`config.mk`:
```
export PLATFORM = asap7
export DESIGN_NAME = aes_encrypt_round_ctrl
export DESIGN_NICKNAME = d
export VERILOG_FILES = /design/src/rtl/aes_encrypt_round_ctrl.sv
export SDC_FILE = /design/constraint.sdc
export NUM_CORES = 1
export LEC_CHECK = 0
export BUFFER_PORTS_ARGS = -buffer_cell BUFx2_ASAP7_75t_R
export CAP_MARGIN = 0
export CORE_ASPECT_RATIO = 0.75
export CORE_MARGIN = 1.5
export CORE_UTILIZATION = 49
export CORNER = TC
export DETAILED_ROUTE_END_ITERATION = 12
export PLACE_DENSITY_LB_ADDON = 0.2
export SETUP_SLACK_MARGIN = 10.0
export SYNTH_ARGS = -nofsm -noshare
export SYNTH_HDL_FRONTEND = slang
export SYNTH_SLANG_ARGS = --single-unit
```
`constraint.sdc`:
```
# times in ps, capacitances in fF
create_clock -name Clk -period 290 [get_ports Clk]
set_input_delay 43.5 -clock Clk [delete_from_list [all_inputs] [get_ports Clk]]
set_output_delay 43.5 -clock Clk [all_outputs]
set_load 0.5 [all_outputs]
```
`src/rtl/aes_encrypt_round_ctrl.sv`:
```
// Round sequencer for an iterative AES encrypt datapath: initial AddRoundKey,
// NR-1 full rounds, a final round without MixColumns, then a ciphertext handshake.
module aes_encrypt_round_ctrl #(
  parameter int NR      = 10,
  parameter int ROUND_W = 4,
  parameter int CNT_W   = 16
) (
  input  logic               Clk,
  input  logic               Rst,
  input  logic               Start,
  input  logic               Key_Ready,
  input  logic               Out_Ready,
  output logic               Busy,
  output logic               Init_Load,
  output logic               State_En,
  output logic               MixCol_En,
  output logic [ROUND_W-1:0] Round_Idx,
  output logic               Out_Valid,
  output logic [CNT_W-1:0]   Block_Cnt
);

  // state  | meaning
  // IDLE   | waiting for Start with round keys ready
  // LOAD   | state reg <= plaintext ^ round key 0
  // ROUND  | rounds 1..NR-1, MixColumns enabled
  // FINAL  | round NR, MixColumns bypassed
  // OUTPUT | ciphertext valid until the consumer takes it
  typedef enum logic [2:0] {IDLE, LOAD, ROUND, FINAL, OUTPUT} state_t;

  localparam logic [ROUND_W-1:0] NR_IDX   = ROUND_W'(NR);
  localparam logic [ROUND_W-1:0] LAST_MIX = ROUND_W'(NR - 1);

  state_t             state, state_nxt;
  logic [ROUND_W-1:0] round_cnt, round_cnt_nxt;
  logic [CNT_W-1:0]   block_cnt_nxt;

  always_ff @(posedge Clk) begin
    if (Rst) begin
      state     <= IDLE;
      round_cnt <= '0;
      Block_Cnt <= '0;
    end else begin
      state     <= state_nxt;
      round_cnt <= round_cnt_nxt;
      Block_Cnt <= block_cnt_nxt;
    end
  end

  always_comb begin
    state_nxt     = state;
    round_cnt_nxt = round_cnt;
    block_cnt_nxt = Block_Cnt;
    Busy          = 1'b1;
    Init_Load     = 1'b0;
    State_En      = 1'b0;
    MixCol_En     = 1'b0;
    Round_Idx     = '0;
    Out_Valid     = 1'b0;

    case (state)
      IDLE: begin
        Busy = 1'b0;
        if (Start && Key_Ready) state_nxt = LOAD;
      end
      LOAD: begin
        Init_Load     = 1'b1;
        round_cnt_nxt = ROUND_W'(1);
        state_nxt     = ROUND;
      end
      ROUND: begin
        State_En  = 1'b1;
        MixCol_En = 1'b1;
        Round_Idx = round_cnt;
        if (round_cnt == LAST_MIX) begin
          round_cnt_nxt = NR_IDX;
          state_nxt     = FINAL;
        end else begin
          round_cnt_nxt = round_cnt + ROUND_W'(1);
        end
      end
      FINAL: begin
        State_En  = 1'b1;
        Round_Idx = NR_IDX;
        state_nxt = OUTPUT;
      end
      OUTPUT: begin
        Out_Valid = 1'b1;
        Round_Idx = NR_IDX;
        if (Out_Ready) begin
          round_cnt_nxt = '0;
          block_cnt_nxt = Block_Cnt + CNT_W'(1);
          state_nxt     = IDLE;
        end
      end
      default: begin
        // unreachable encodings recover to an idle, zero-output state
        Busy          = 1'b0;
        round_cnt_nxt = '0;
        state_nxt     = IDLE;
      end
    endcase
  end

endmodule
```
Yosys cells after proc, flatten, opt, wreduce, memory -nomap -nowiden
Cells that the tools add are included.
Widths: inputs -> output; s select.
Word-level totals
  bits in registers: 23
  output and inout bits: 25
  input bits: 5
  logic and storage cells: 36
Cells by class
  $add $sub $neg: 2
  bitwise logic cells: 1
  reductions and logical operators: 9
  equal/unequal tests: 8
  multiplexer cells: 13
Operators by type and width (count)
  $add 16x1->16 const B: 1
  $pmux 4 s4: 1
  $pmux 3 s5: 1
  $mux 3: 3
  $mux 4: 2
  $pmux 4 s2: 1
  $eq 3x2->1 const B: 2
  $ne 2x2->1 const B: 3
  $reduce_or 2->1: 3
  $mux 1: 5
  $add 4x1->4 const B: 1
  $eq 4x4->1 const B: 1
  $reduce_and 2->1: 2
  $reduce_or 4->1: 1
  $eq 3x1->1 const B: 1
  $eq 3x3->1 const B: 1
  $logic_not 3->1: 1
  $reduce_and 3->1: 1
  $logic_and 1x1->1: 1
  $not 1->1: 1

Longest topological paths before layout
Gate-level depths: netlist (run 1).
  word-level depth: 4
  gate-level depth with buffers: 8
  depth with buffers taken out: 6

Worst setup path before layout (run 1)
Ideal clock, no wire load.
  kind: reg2reg
  start: register state[1]
  end: register Block_Cnt[12]
  buffers on the path: 2
  cell stages (with the launch flop): 8
  data arrival time: 281.0 ps
  setup time: 21.0 ps
  slack: -12.0 ps
  path through: DFFHQNx1 NAND2x2 OR5x1 BUFx3 OR4x1 BUFx6f OR3x1 AOI21x1
Between the ends
  word-level cells in the longest chain between the ends: 2
Ends and longest elaborated chain
  start, declared: line 33  | state_t state, state_nxt;
  start signal, assigned: line 43  | state <= state_nxt;
  $eq 3x3->1: line 60  | case (state)
  $reduce_and 2->1 (no source line)
  end signal, assigned: line 45  | Block_Cnt <= block_cnt_nxt;
  end, declared: line 19  | output logic [CNT_W-1:0] Block_Cnt
No other way between the ends.
A chain may end at the register's enable or synchronous reset.

Final worst setup path (run 1)
  start: register state[0]
  end: register Block_Cnt[9]
The elaborated chain is that of the path after synthesis.

==> impl_metrics.tcl, run 1 <==
set metrics [dict create \
    die-width_um 9.899 \
    p_leak_nw 23.63 \
    rsz0062_at_grt "true" \
    grt_pass1_vias 1286 \
    cts_buffer_depth 2 \
    design_area_um2 22.12 \
    period_share 0.9512 \
    cp.required_ps 329 \
    fmax_mhz 3625 \
    cts_sinks 23 \
    path_clk_slew_ps 40 \
    r2r_start "state[0]$_SDFFE_PP0P_" \
    multiInputGateArea_um2 9.069 \
    antenna_cells 0 \
    area_growth_pct 26.42 \
    synth_area_leaders "DFFHQNx1, INVx1, OR3x1, OAI21x1, XNOR2x2" \
    root_buffer "BUFx2" \
    grt_max_degree 19 \
    r2r-end "Block_Cnt[9]$_SDFFE_PP0P_" \
    drtIter0Drc 19 \
    cts_max_level 1 \
    fin_ws_ps 14.16 \
    relSlewSlack 0.6373 \
    synth_most_common_cell "INVx1" \
    ys_seq_area_frac 0.3833 \
    fillCellCount 201 \
    cp-endpoint "Block_Cnt[9]$_SDFFE_PP0P_" \
    drt_first_pass_iters 2 \
    via_per_inst 6.199 \
    nNetsFinal 191 \
    coreArea_um2 33.33 \
    ir_drop_mv 2.119 \
    hpwl_um 259.3 \
    power_density_nw_per_um2 7534 \
    holdCritPathClass "in2reg" \
    worstMarginPinSlew_ps 116.1 \
    slew_viol_final 0 \
    floorplan.initialDensity 0.5249 \
    netlist_instances 142 \
    final-hold-violation-count 0 \
    cap_violations 0 \
    start_kind "flop" \
    synthTopCellsByCount "INVx1, DFFHQNx1, OR3x1" \
    gp_congestion 0.4805 \
    yosys_warnings 1 \
    status "finished clean" \
    synth_cell_types 25 \
    startpoint "state[0]$_SDFFE_PP0P_" \
    netlist.area_leader.share 0.3833 \
    die_h_um 8.174 \
    final-seq-area_um2 6.707 \
    pin_count 30 \
    clk_latency_ps 49 \
    post_dp_cell_area_um2 20.70 \
    async_flop_share 0 \
    numCtsBuffers 3 \
    path_max_fanout 7 \
    ys_ff_latch 23 \
    vias 1370 \
    wl_m3_um 158 \
    critPathKind "reg2reg" \
    finalSetupViolCount 0 \
    wl_um 336 \
    drc 0 \
    row_count 18 \
    grt_pass1_wl_um 549 \
    ys.flop_type "DFFHQNx1" \
    synth_top_cell_by_area "DFFHQNx1" \
    fin_crit_ps 275.8 \
    die-area_um2 80.91 \
    portBuffers 29 \
    fin_skew_ps 4.559 \
    drt.antenna.violating_nets 0 \
    grt_usage 0.05118 \
    wl_per_cell_um 1.520 \
    drive_gt1_frac 0.4270 \
    syn_avg_cell_area_um2 0.1232 \
    crit_path_end_kind "flop" \
    grt_remaining_overflow 0 \
    r2r_slack_ps 14 \
    total_power_mw 0.1666 \
    hold_buffers 0 \
    place_ws_ps 11.30 \
    final_util 0.6636 \
    synth.cell_area_um2 17.50 \
    cts_tree "built" \
    crit_arrival_ps 315 \
    route.m4.wl_um 27 \
    reg2regPathDepth 7 \
    wl_m2_um 133 \
    syn-num-nets 147 \
]
==> cells by family (layout without fill, tap and decap cells) <==
kind of cell,count (synthesis),after routing,synth area share
buffers and inverters,32,75,0.1025
DFF,23,23,0.3833
AOI/OAI and AO/OA,26,26,0.1700
xor gates and xnor gates,6,6,0.05500
and+or+nand+nor,55,55,0.2892
==> metrics by stage <==
stage | setup TNS [ps] | hold slack [ps] | cells
floorplan | -31.36 | 63.60 | 142
global placement | 0 | 65.67 | 208
detailed placement | 0 | 66.43 | 208
CTS | 0 | 7.791 | 214
global route | 0 | 6.669 | 221
finish | 0 | 7.962 | 221
==> worst max-delay path, stage by stage (launching register included) <==
cell      delay, ps
DFFHQNx1         61
BUFx3            22
NAND2x2           8
OR5x1            42
BUFx3            27
OR5x1            53
XNOR2x2          32
AND2x2           19
==> state kept, by name, summed over array words and instances (netlist names) <==
name,cells
Block_Cnt,16
round_cnt,4
state,3
==> placed cells by master (no fill, tap or decap), types with 7 or more instances in the layout <==
cell type / n
BUFx2: 32
DFFHQNx1: 23
INVx1: 23
BUFx3: 16
OR3x1: 12
NAND2x1: 9
AND3x1: 9
OAI21x1: 8
AND2x2: 7
==> layer usage <==
metal / vias up / GRT usage / part of all wire
M1: 556 / - / -
M2: 723 / 0.1080 / 0.40
M3: 72 / 0.09764 / 0.47
M4: 19 / 0.02689 / 0.080
M5: 0 / 0.01825 / 0.048
M6: 0 / 0 / 0
M7: - / 0 / 0
==> area by class of cell <==
class / instances / area share
sequential: 23 / 0.3032
multi-input combinational: 87 / 0.4100
inverter: 24 / 0.04812
timing repair buffer: 47 / 0.1720
tap: 36 / 0.04746
clock buffer: 4 / 0.01912
==> timing repair <==
item,in CTS,in global routing
pin swaps,1,3
endpoints found under the setup margin,2,9
setup buffers,2,7
gates resized for setup,3,1
==> report_power, final <==
group          switching (mW)  internal, mW  leakage, nW  total (mW)
Sequential            0.00127        0.0943         5.04      0.0955
Clock                  0.0288        0.0252        0.512      0.0540
Combinational         0.00841       0.00870         18.1      0.0171
==> worst min path at each step <==
stage,start,to,cells after the start
finish,Rst,Block_Cnt[15]$_SDFFE_PP0P_,2
global route,Rst,Block_Cnt[15]$_SDFFE_PP0P_,2
CTS,Rst,Block_Cnt[12]$_SDFFE_PP0P_,2
detailed placement,Block_Cnt[15]$_SDFFE_PP0P_,Block_Cnt[15]$_SDFFE_PP0P_,3
floorplan,Out_Ready,round_cnt[2]$_SDFFE_PP0P_,3
global placement,Block_Cnt[15]$_SDFFE_PP0P_,Block_Cnt[15]$_SDFFE_PP0P_,3
(Power assumes the default switching activity.)
==> run 2, diff against run 1 <==
--- a/config.mk
+++ b/config.mk
@@ -5,13 +5,15 @@
 export SDC_FILE = /design/constraint.sdc
 export NUM_CORES = 1
 export LEC_CHECK = 0
+export ABC_AREA = 1
 export BUFFER_PORTS_ARGS = -buffer_cell BUFx2_ASAP7_75t_R
 export CAP_MARGIN = 0
 export CORE_ASPECT_RATIO = 0.75
 export CORE_MARGIN = 1.5
-export CORE_UTILIZATION = 49
+export CORE_UTILIZATION = 50
 export CORNER = TC
 export DETAILED_ROUTE_END_ITERATION = 12
+export GPL_TIMING_DRIVEN = 0
 export PLACE_DENSITY_LB_ADDON = 0.2
 export SETUP_SLACK_MARGIN = 10.0
 export SYNTH_ARGS = -nofsm -noshare
==> run 2 against run 1 <==
Die area rose by 9.1%; clock power fell by 21%; core utilization fell by 0.69 points; critical path depth fell by 1; first-iteration DRC count rose by 95%; largest power group unchanged.
==> impl_metrics.tcl, run 2 <==
set metrics [dict create \
    status "finished clean" \
    grt_pass1_wl_um 628 \
    grt_remaining_overflow 0 \
    fin_skew_ps 3.940 \
    clock_power_share 0.195 \
    cpPeakStageDelay_ps 78 \
    ys.flop_type "DFFHQNx1" \
    relSlewSlack 0.7915 \
    cp-endpoint "Busy" \
    numCtsBuffers 3 \
    period_share 0.9991 \
    syn-num-nets 177 \
    hpwl_um 301.4 \
    crit_path_end_kind "output pin" \
    finalSetupViolCount 0 \
    cts_sinks 23 \
    fmax_mhz 3451 \
    post_dp_cell_area_um2 23.46 \
    fin_crit_ps 289.7 \
    cp.buffers_inverters 3 \
    startpoint "state[0]$_SDFFE_PP0P_" \
    synth_cell_types 26 \
    reg2regPathDepth 8 \
    root_buffer "BUFx2" \
    power_density_nw_per_um2 8822 \
    fillCellCount 216 \
    portBuffers 28 \
    drc 0 \
    drive_gt1_frac 0.3697 \
    grt_max_degree 13 \
    ys_seq_area_frac 0.3302 \
    crit_cells 6 \
    antenna_cells 0 \
    final-hold-violation-count 0 \
    p_leak_nw 23.42 \
    combPwrFrac 0.318 \
    r2r_slack_ps 24 \
    netlist_instances 172 \
    top_regs "Block_Cnt: 16 flops, round_cnt: 4 flops, state: 3 flops" \
    switching_share 0.3174 \
    grt_pass1_vias 1371 \
    gp_congestion 0.4951 \
    synth.cell_area_um2 20.31 \
    area_growth_pct 21.82 \
    final_common_cell "BUFx2" \
    via_per_inst 6.040 \
    ys_ff_latch 23 \
    cap_violations 0 \
    top_register "Block_Cnt" \
    critPathKind "reg2out" \
    die_h_um 8.519 \
    grt_usage 0.05507 \
    largest_reg_flops 16 \
    wl_per_cell_um 1.582 \
    path_clk_slew_ps 39 \
    final_cell_mix "BUFx2, INVx1, DFFHQNx1, NOR2x1, NAND2x1" \
    ir_drop_mv 2.756 \
    wl_um 394 \
    switchingPower_mw 0.06928 \
    pin_count 30 \
    die-width_um 10.36 \
    worstMarginPinSlew_ps 66.72 \
    yosys_warnings 1 \
    netlist.area_leader.share 0.3302 \
    crit_arrival_ps 246 \
    die-area_um2 88.25 \
    syn_avg_cell_area_um2 0.1181 \
    holdCritPathClass "in2reg" \
    finalSetupTns_ps 0 \
    floorplan.initialDensity 0.5391 \
    vias 1504 \
    nNetsFinal 217 \
    row_count 19 \
    cts_max_level 1 \
    p_int_mw 0.1490 \
    seqPwrFrac 0.487 \
    cts_buffer_depth 2 \
    cp.required_ps 247 \
    hold_buffers 0 \
    clk_latency_ps 49 \
    drt.antenna.violating_nets 0 \
    slew_viol_final 0 \
    synth_area_leaders "DFFHQNx1, NOR2x1, NAND2x1, INVx1, AND2x2" \
    design_area_um2 24.74 \
    cts_tree "built" \
    rsz0062_at_grt "true" \
    path_max_fanout 4 \
    path_cells "INVx1, AND3x1, NOR2x1, INVx2, OR3x1, BUFx3" \
    synthTopCellsByCount "INVx1, DFFHQNx1, NOR2x1" \
    path_delay_family "flip-flops" \
    drt_first_pass_iters 2 \
    synth_top_cell_by_area "DFFHQNx1" \
    synth_most_common_cell "INVx1" \
    start_kind "flop" \
    async_flop_share 0 \
    coreArea_um2 37.67 \
    r2r-end "Block_Cnt[6]$_SDFFE_PP0P_" \
    drtIter0Drc 37 \
    cp_slowest_cell "DFFHQNx1" \
    r2r_start "state[1]$_SDFFE_PP0P_" \
]
[run 2: changes by cell type in the layout (fill, tap and decap cells not counted), sizes merged, moves of 6 or more]
cell   delta
OR3       -9
BUF       -7
NAND2    +12
OA21      +6
INV       +7
NOR2     +22
[run 2: worst min path at each step]
stage	endpoint	cells after the start	from
2_1_floorplan	Block_Cnt[10]$_SDFFE_PP0P_	1	Block_Cnt[10]$_SDFFE_PP0P_
3_3_place_gp	Block_Cnt[10]$_SDFFE_PP0P_	1	Block_Cnt[10]$_SDFFE_PP0P_
3_5_place_dp	Block_Cnt[10]$_SDFFE_PP0P_	1	Block_Cnt[10]$_SDFFE_PP0P_
4_1_cts	round_cnt[0]$_SDFFE_PP0P_	2	Rst
5_1_grt	round_cnt[0]$_SDFFE_PP0P_	2	Rst
6_report	round_cnt[0]$_SDFFE_PP0P_	2	Rst
[run 2: power groups by stage]
stage          combinational, mW  sequential, mW  clock, mW
2_1_floorplan             0.0450           0.110          0
3_3_place_gp              0.0565           0.110          0
3_5_place_dp              0.0572           0.111          0
4_1_cts                   0.0644           0.106     0.0433
5_1_grt                   0.0724           0.107     0.0456
6_report                  0.0694           0.106     0.0425
[run 2: final cells by class]
type	count	area, um2	share of cell area
buffer	4	0.4957	0.02004
tap	38	1.108	0.04478
sequential	23	6.707	0.2711
clock buffer	4	0.2916	0.01179
inverter	31	1.429	0.05775
multi-input combinational	113	11.93	0.4820
timing repair buffer	36	2.785	0.1126
[run 2: metrics by stage]
step / instances / util / setup slack [ps] / hold slack, ps / power, mW
finish: 249 / 0.6567 / 0.2593 / 11.98 / 0.2183
global route: 249 / 0.6567 / -6.668 / 11.50 / 0.2247
CTS: 245 / 0.6409 / 2.391 / 10.73 / 0.2138
detailed placement: 238 / 0.6227 / 26.60 / 60.95 / 0.1680
global placement: 238 / 0.6227 / 31.68 / 60.44 / 0.1669
floorplan: 172 / - / 45.16 / 58.15 / 0.1550
[run 2: what timing repair did]
action / CTS / global route
pin swaps: 2 / 1
endpoints found under the setup margin: 4 / 6
setup buffers: 4 / 4
gates resized for setup: 5 / 4
[run 2: cells by family after synthesis]
logic type	Yosys count	share of synthesized area
xor gates and xnor gates	1	0.007897
DFF	23	0.3302
and+or+nand+nor	79	0.3934
AOI/OAI and AO/OA	33	0.1802
buffers and inverters	36	0.08830
[run 2: layer usage]
| metal | up-vias | wire [um] | global-route usage |
|---|---|---|---|
| M1 | 616 | - | - |
| M2 | 798 | 168 | 0.1236 |
| M3 | 73 | 178 | 0.1049 |
| M4 | 17 | 32 | 0.02613 |
| M5 | 0 | 15 | 0.01296 |
| M6 | 0 | 0 | 0 |
| M7 | - | 0 | 0 |
==> run 3, diff against run 2 <==
--- a/config.mk
+++ b/config.mk
@@ -14,7 +14,9 @@
 export CORNER = TC
 export DETAILED_ROUTE_END_ITERATION = 12
 export GPL_TIMING_DRIVEN = 0
+export MAX_ROUTING_LAYER = M5
 export PLACE_DENSITY_LB_ADDON = 0.2
+export RECOVER_POWER = 100
 export SETUP_SLACK_MARGIN = 10.0
 export SYNTH_ARGS = -nofsm -noshare
 export SYNTH_HDL_FRONTEND = slang
==> run 3 against run 2 <==
Clock-buffer cell count unchanged; via count fell by 1.1%; first-iteration DRC count shrank 5.4%; sequential share of layout area about the same; wire length is 0.51% lower; final area barely moved; global-route usage up 1.7 points; critical endpoint unchanged.
==> impl_metrics.tcl, run 3 (synthesis results as in run 2) <==
set metrics [dict create \
    floorplan.initialDensity 0.5391 \
    crit_arrival_ps 246 \
    drt_first_pass_iters 2 \
    r2r-end "Block_Cnt[6]$_SDFFE_PP0P_" \
    row_count 19 \
    vias 1488 \
    clk_latency_ps 49 \
    wl_per_cell_um 1.574 \
    final_cell_mix "BUFx2, INVx1, DFFHQNx1, NOR2x1, NAND2x1" \
    root_buffer "BUFx2" \
    cp-endpoint "Busy" \
    rsz0062_at_grt "true" \
    start_kind "flop" \
    via_per_inst 5.976 \
    worstMarginPinSlew_ps 67.01 \
    area_growth_pct 21.75 \
    p_leak_nw 23.38 \
    drt.antenna.violating_nets 0 \
    status "finished clean" \
    holdPathStages 2 \
    crit_path_end_kind "output pin" \
    gp_congestion 0.5437 \
    min_from "Rst" \
    drc 0 \
    cts_sinks 23 \
    cap_violations 0 \
    top_register "Block_Cnt" \
    hpwl_um 301.4 \
    drtIter0Drc 35 \
    final_common_cell "BUFx2" \
    pin_count 30 \
    path_max_fanout 4 \
    fin_ws_ps 0.4394 \
    die-area_um2 88.25 \
    top_regs "Block_Cnt: 16 flops, round_cnt: 4 flops, state: 3 flops" \
    cp.required_ps 247 \
    startpoint "state[0]$_SDFFE_PP0P_" \
    die-width_um 10.36 \
    critPathKind "reg2out" \
    finalSetupViolCount 0 \
    grt_pass1_wl_um 627 \
    fin_skew_ps 3.796 \
    design_area_um2 24.73 \
    drive_gt1_frac 0.3697 \
    numCtsBuffers 3 \
    hold_buffers 0 \
    period_share 0.9985 \
    slew_viol_final 0 \
    fmax_mhz 3454 \
    portBuffers 28 \
    post_dp_cell_area_um2 23.46 \
    r2r_start "state[1]$_SDFFE_PP0P_" \
    nNetsFinal 217 \
    grt_pass1_vias 1380 \
    fin_crit_ps 289.6 \
    cts_tree "built" \
    holdCritPathClass "in2reg" \
    relSlewSlack 0.7906 \
    cts_buffer_depth 2 \
    grt_max_degree 13 \
    coreArea_um2 37.67 \
    largest_reg_flops 16 \
    place_ws_ps 26.51 \
    r2r_slack_ps 19 \
    final-hold-violation-count 0 \
    reg2regPathDepth 8 \
    power_density_nw_per_um2 8797 \
    antenna_cells 0 \
    die_h_um 8.519 \
    ir_drop_mv 2.751 \
    cts_max_level 1 \
    wl_um 392 \
    grt_usage 0.07180 \
    path_clk_slew_ps 38 \
    grt_remaining_overflow 0 \
]
==> run 3: cell types whose count changed in the layout (fill, tap and decap cells not counted) <==
cell   change
BUFx3      -1
BUFx2      +1
==> run 3: cell type report <==
type / instances / area [um2]
fillers: 215 / 12.95
multi-input cells: 113 / 11.93
plain buffers: 4 / 0.4957
clock buffers: 4 / 0.2916
flip-flops and latches: 23 / 6.707
inverters: 31 / 1.429
repair buffers: 36 / 2.770
well taps: 38 / 1.108
==> run 3: metrics by stage <==
stage | TNS (ps) | power, mW | std cells | util | hold WS, ps
CTS | 0 | 0.2138 | 245 | 0.6409 | 10.73
global placement | 0 | 0.1669 | 238 | 0.6227 | 60.44
detailed placement | 0 | 0.1680 | 238 | 0.6227 | 60.96
floorplan | 0 | 0.1550 | 172 | - | 58.15
finish | 0 | 0.2175 | 249 | 0.6563 | 12.51
global route | -17.27 | 0.2239 | 249 | 0.6563 | 11.54
==> run 3: what timing repair did <==
action                     4_1_cts  5_1_grt
setup buffers                    4        4
setup endpoints to repair        4        6
pin swaps                        2        1
gates resized for setup          5        4
==> run 3: worst min-delay path by stage <==
stage                                      end  slack [ps]
floorplan           Block_Cnt[10]$_SDFFE_PP0P_          58
global placement    Block_Cnt[10]$_SDFFE_PP0P_          60
detailed placement  Block_Cnt[10]$_SDFFE_PP0P_          61
CTS                  round_cnt[0]$_SDFFE_PP0P_          11
global route         round_cnt[0]$_SDFFE_PP0P_          12
finish               round_cnt[0]$_SDFFE_PP0P_          13
==> run 3: worst max-delay path: stages (launching register included) <==
cell,delay [ps]
DFFHQNx1,78
INVx1,22
AND3x1,26
NOR2x1,14
INVx2,11
OR3x1,28
BUFx3,18
==> run 3: layer usage <==
metal | vias to the layer above | wire length [um] | GRT usage
M1 | 617 | - | -
M2 | 784 | 173 | 0.1283
M3 | 70 | 172 | 0.1027
M4 | 17 | 26 | 0.02072
M5 | 0 | 19 | 0.01595
M6 | 0 | 0 | -
M7 | - | 0 | -
==> run 3: where the power goes <==
group / internal, mW / total, mW / switching (mW)
clock: 0.0141 / 0.0425 / 0.0283
combinational: 0.0341 / 0.0687 / 0.0346
sequential: 0.100 / 0.106 / 0.00623
total: 0.148 / 0.218 / 0.0692
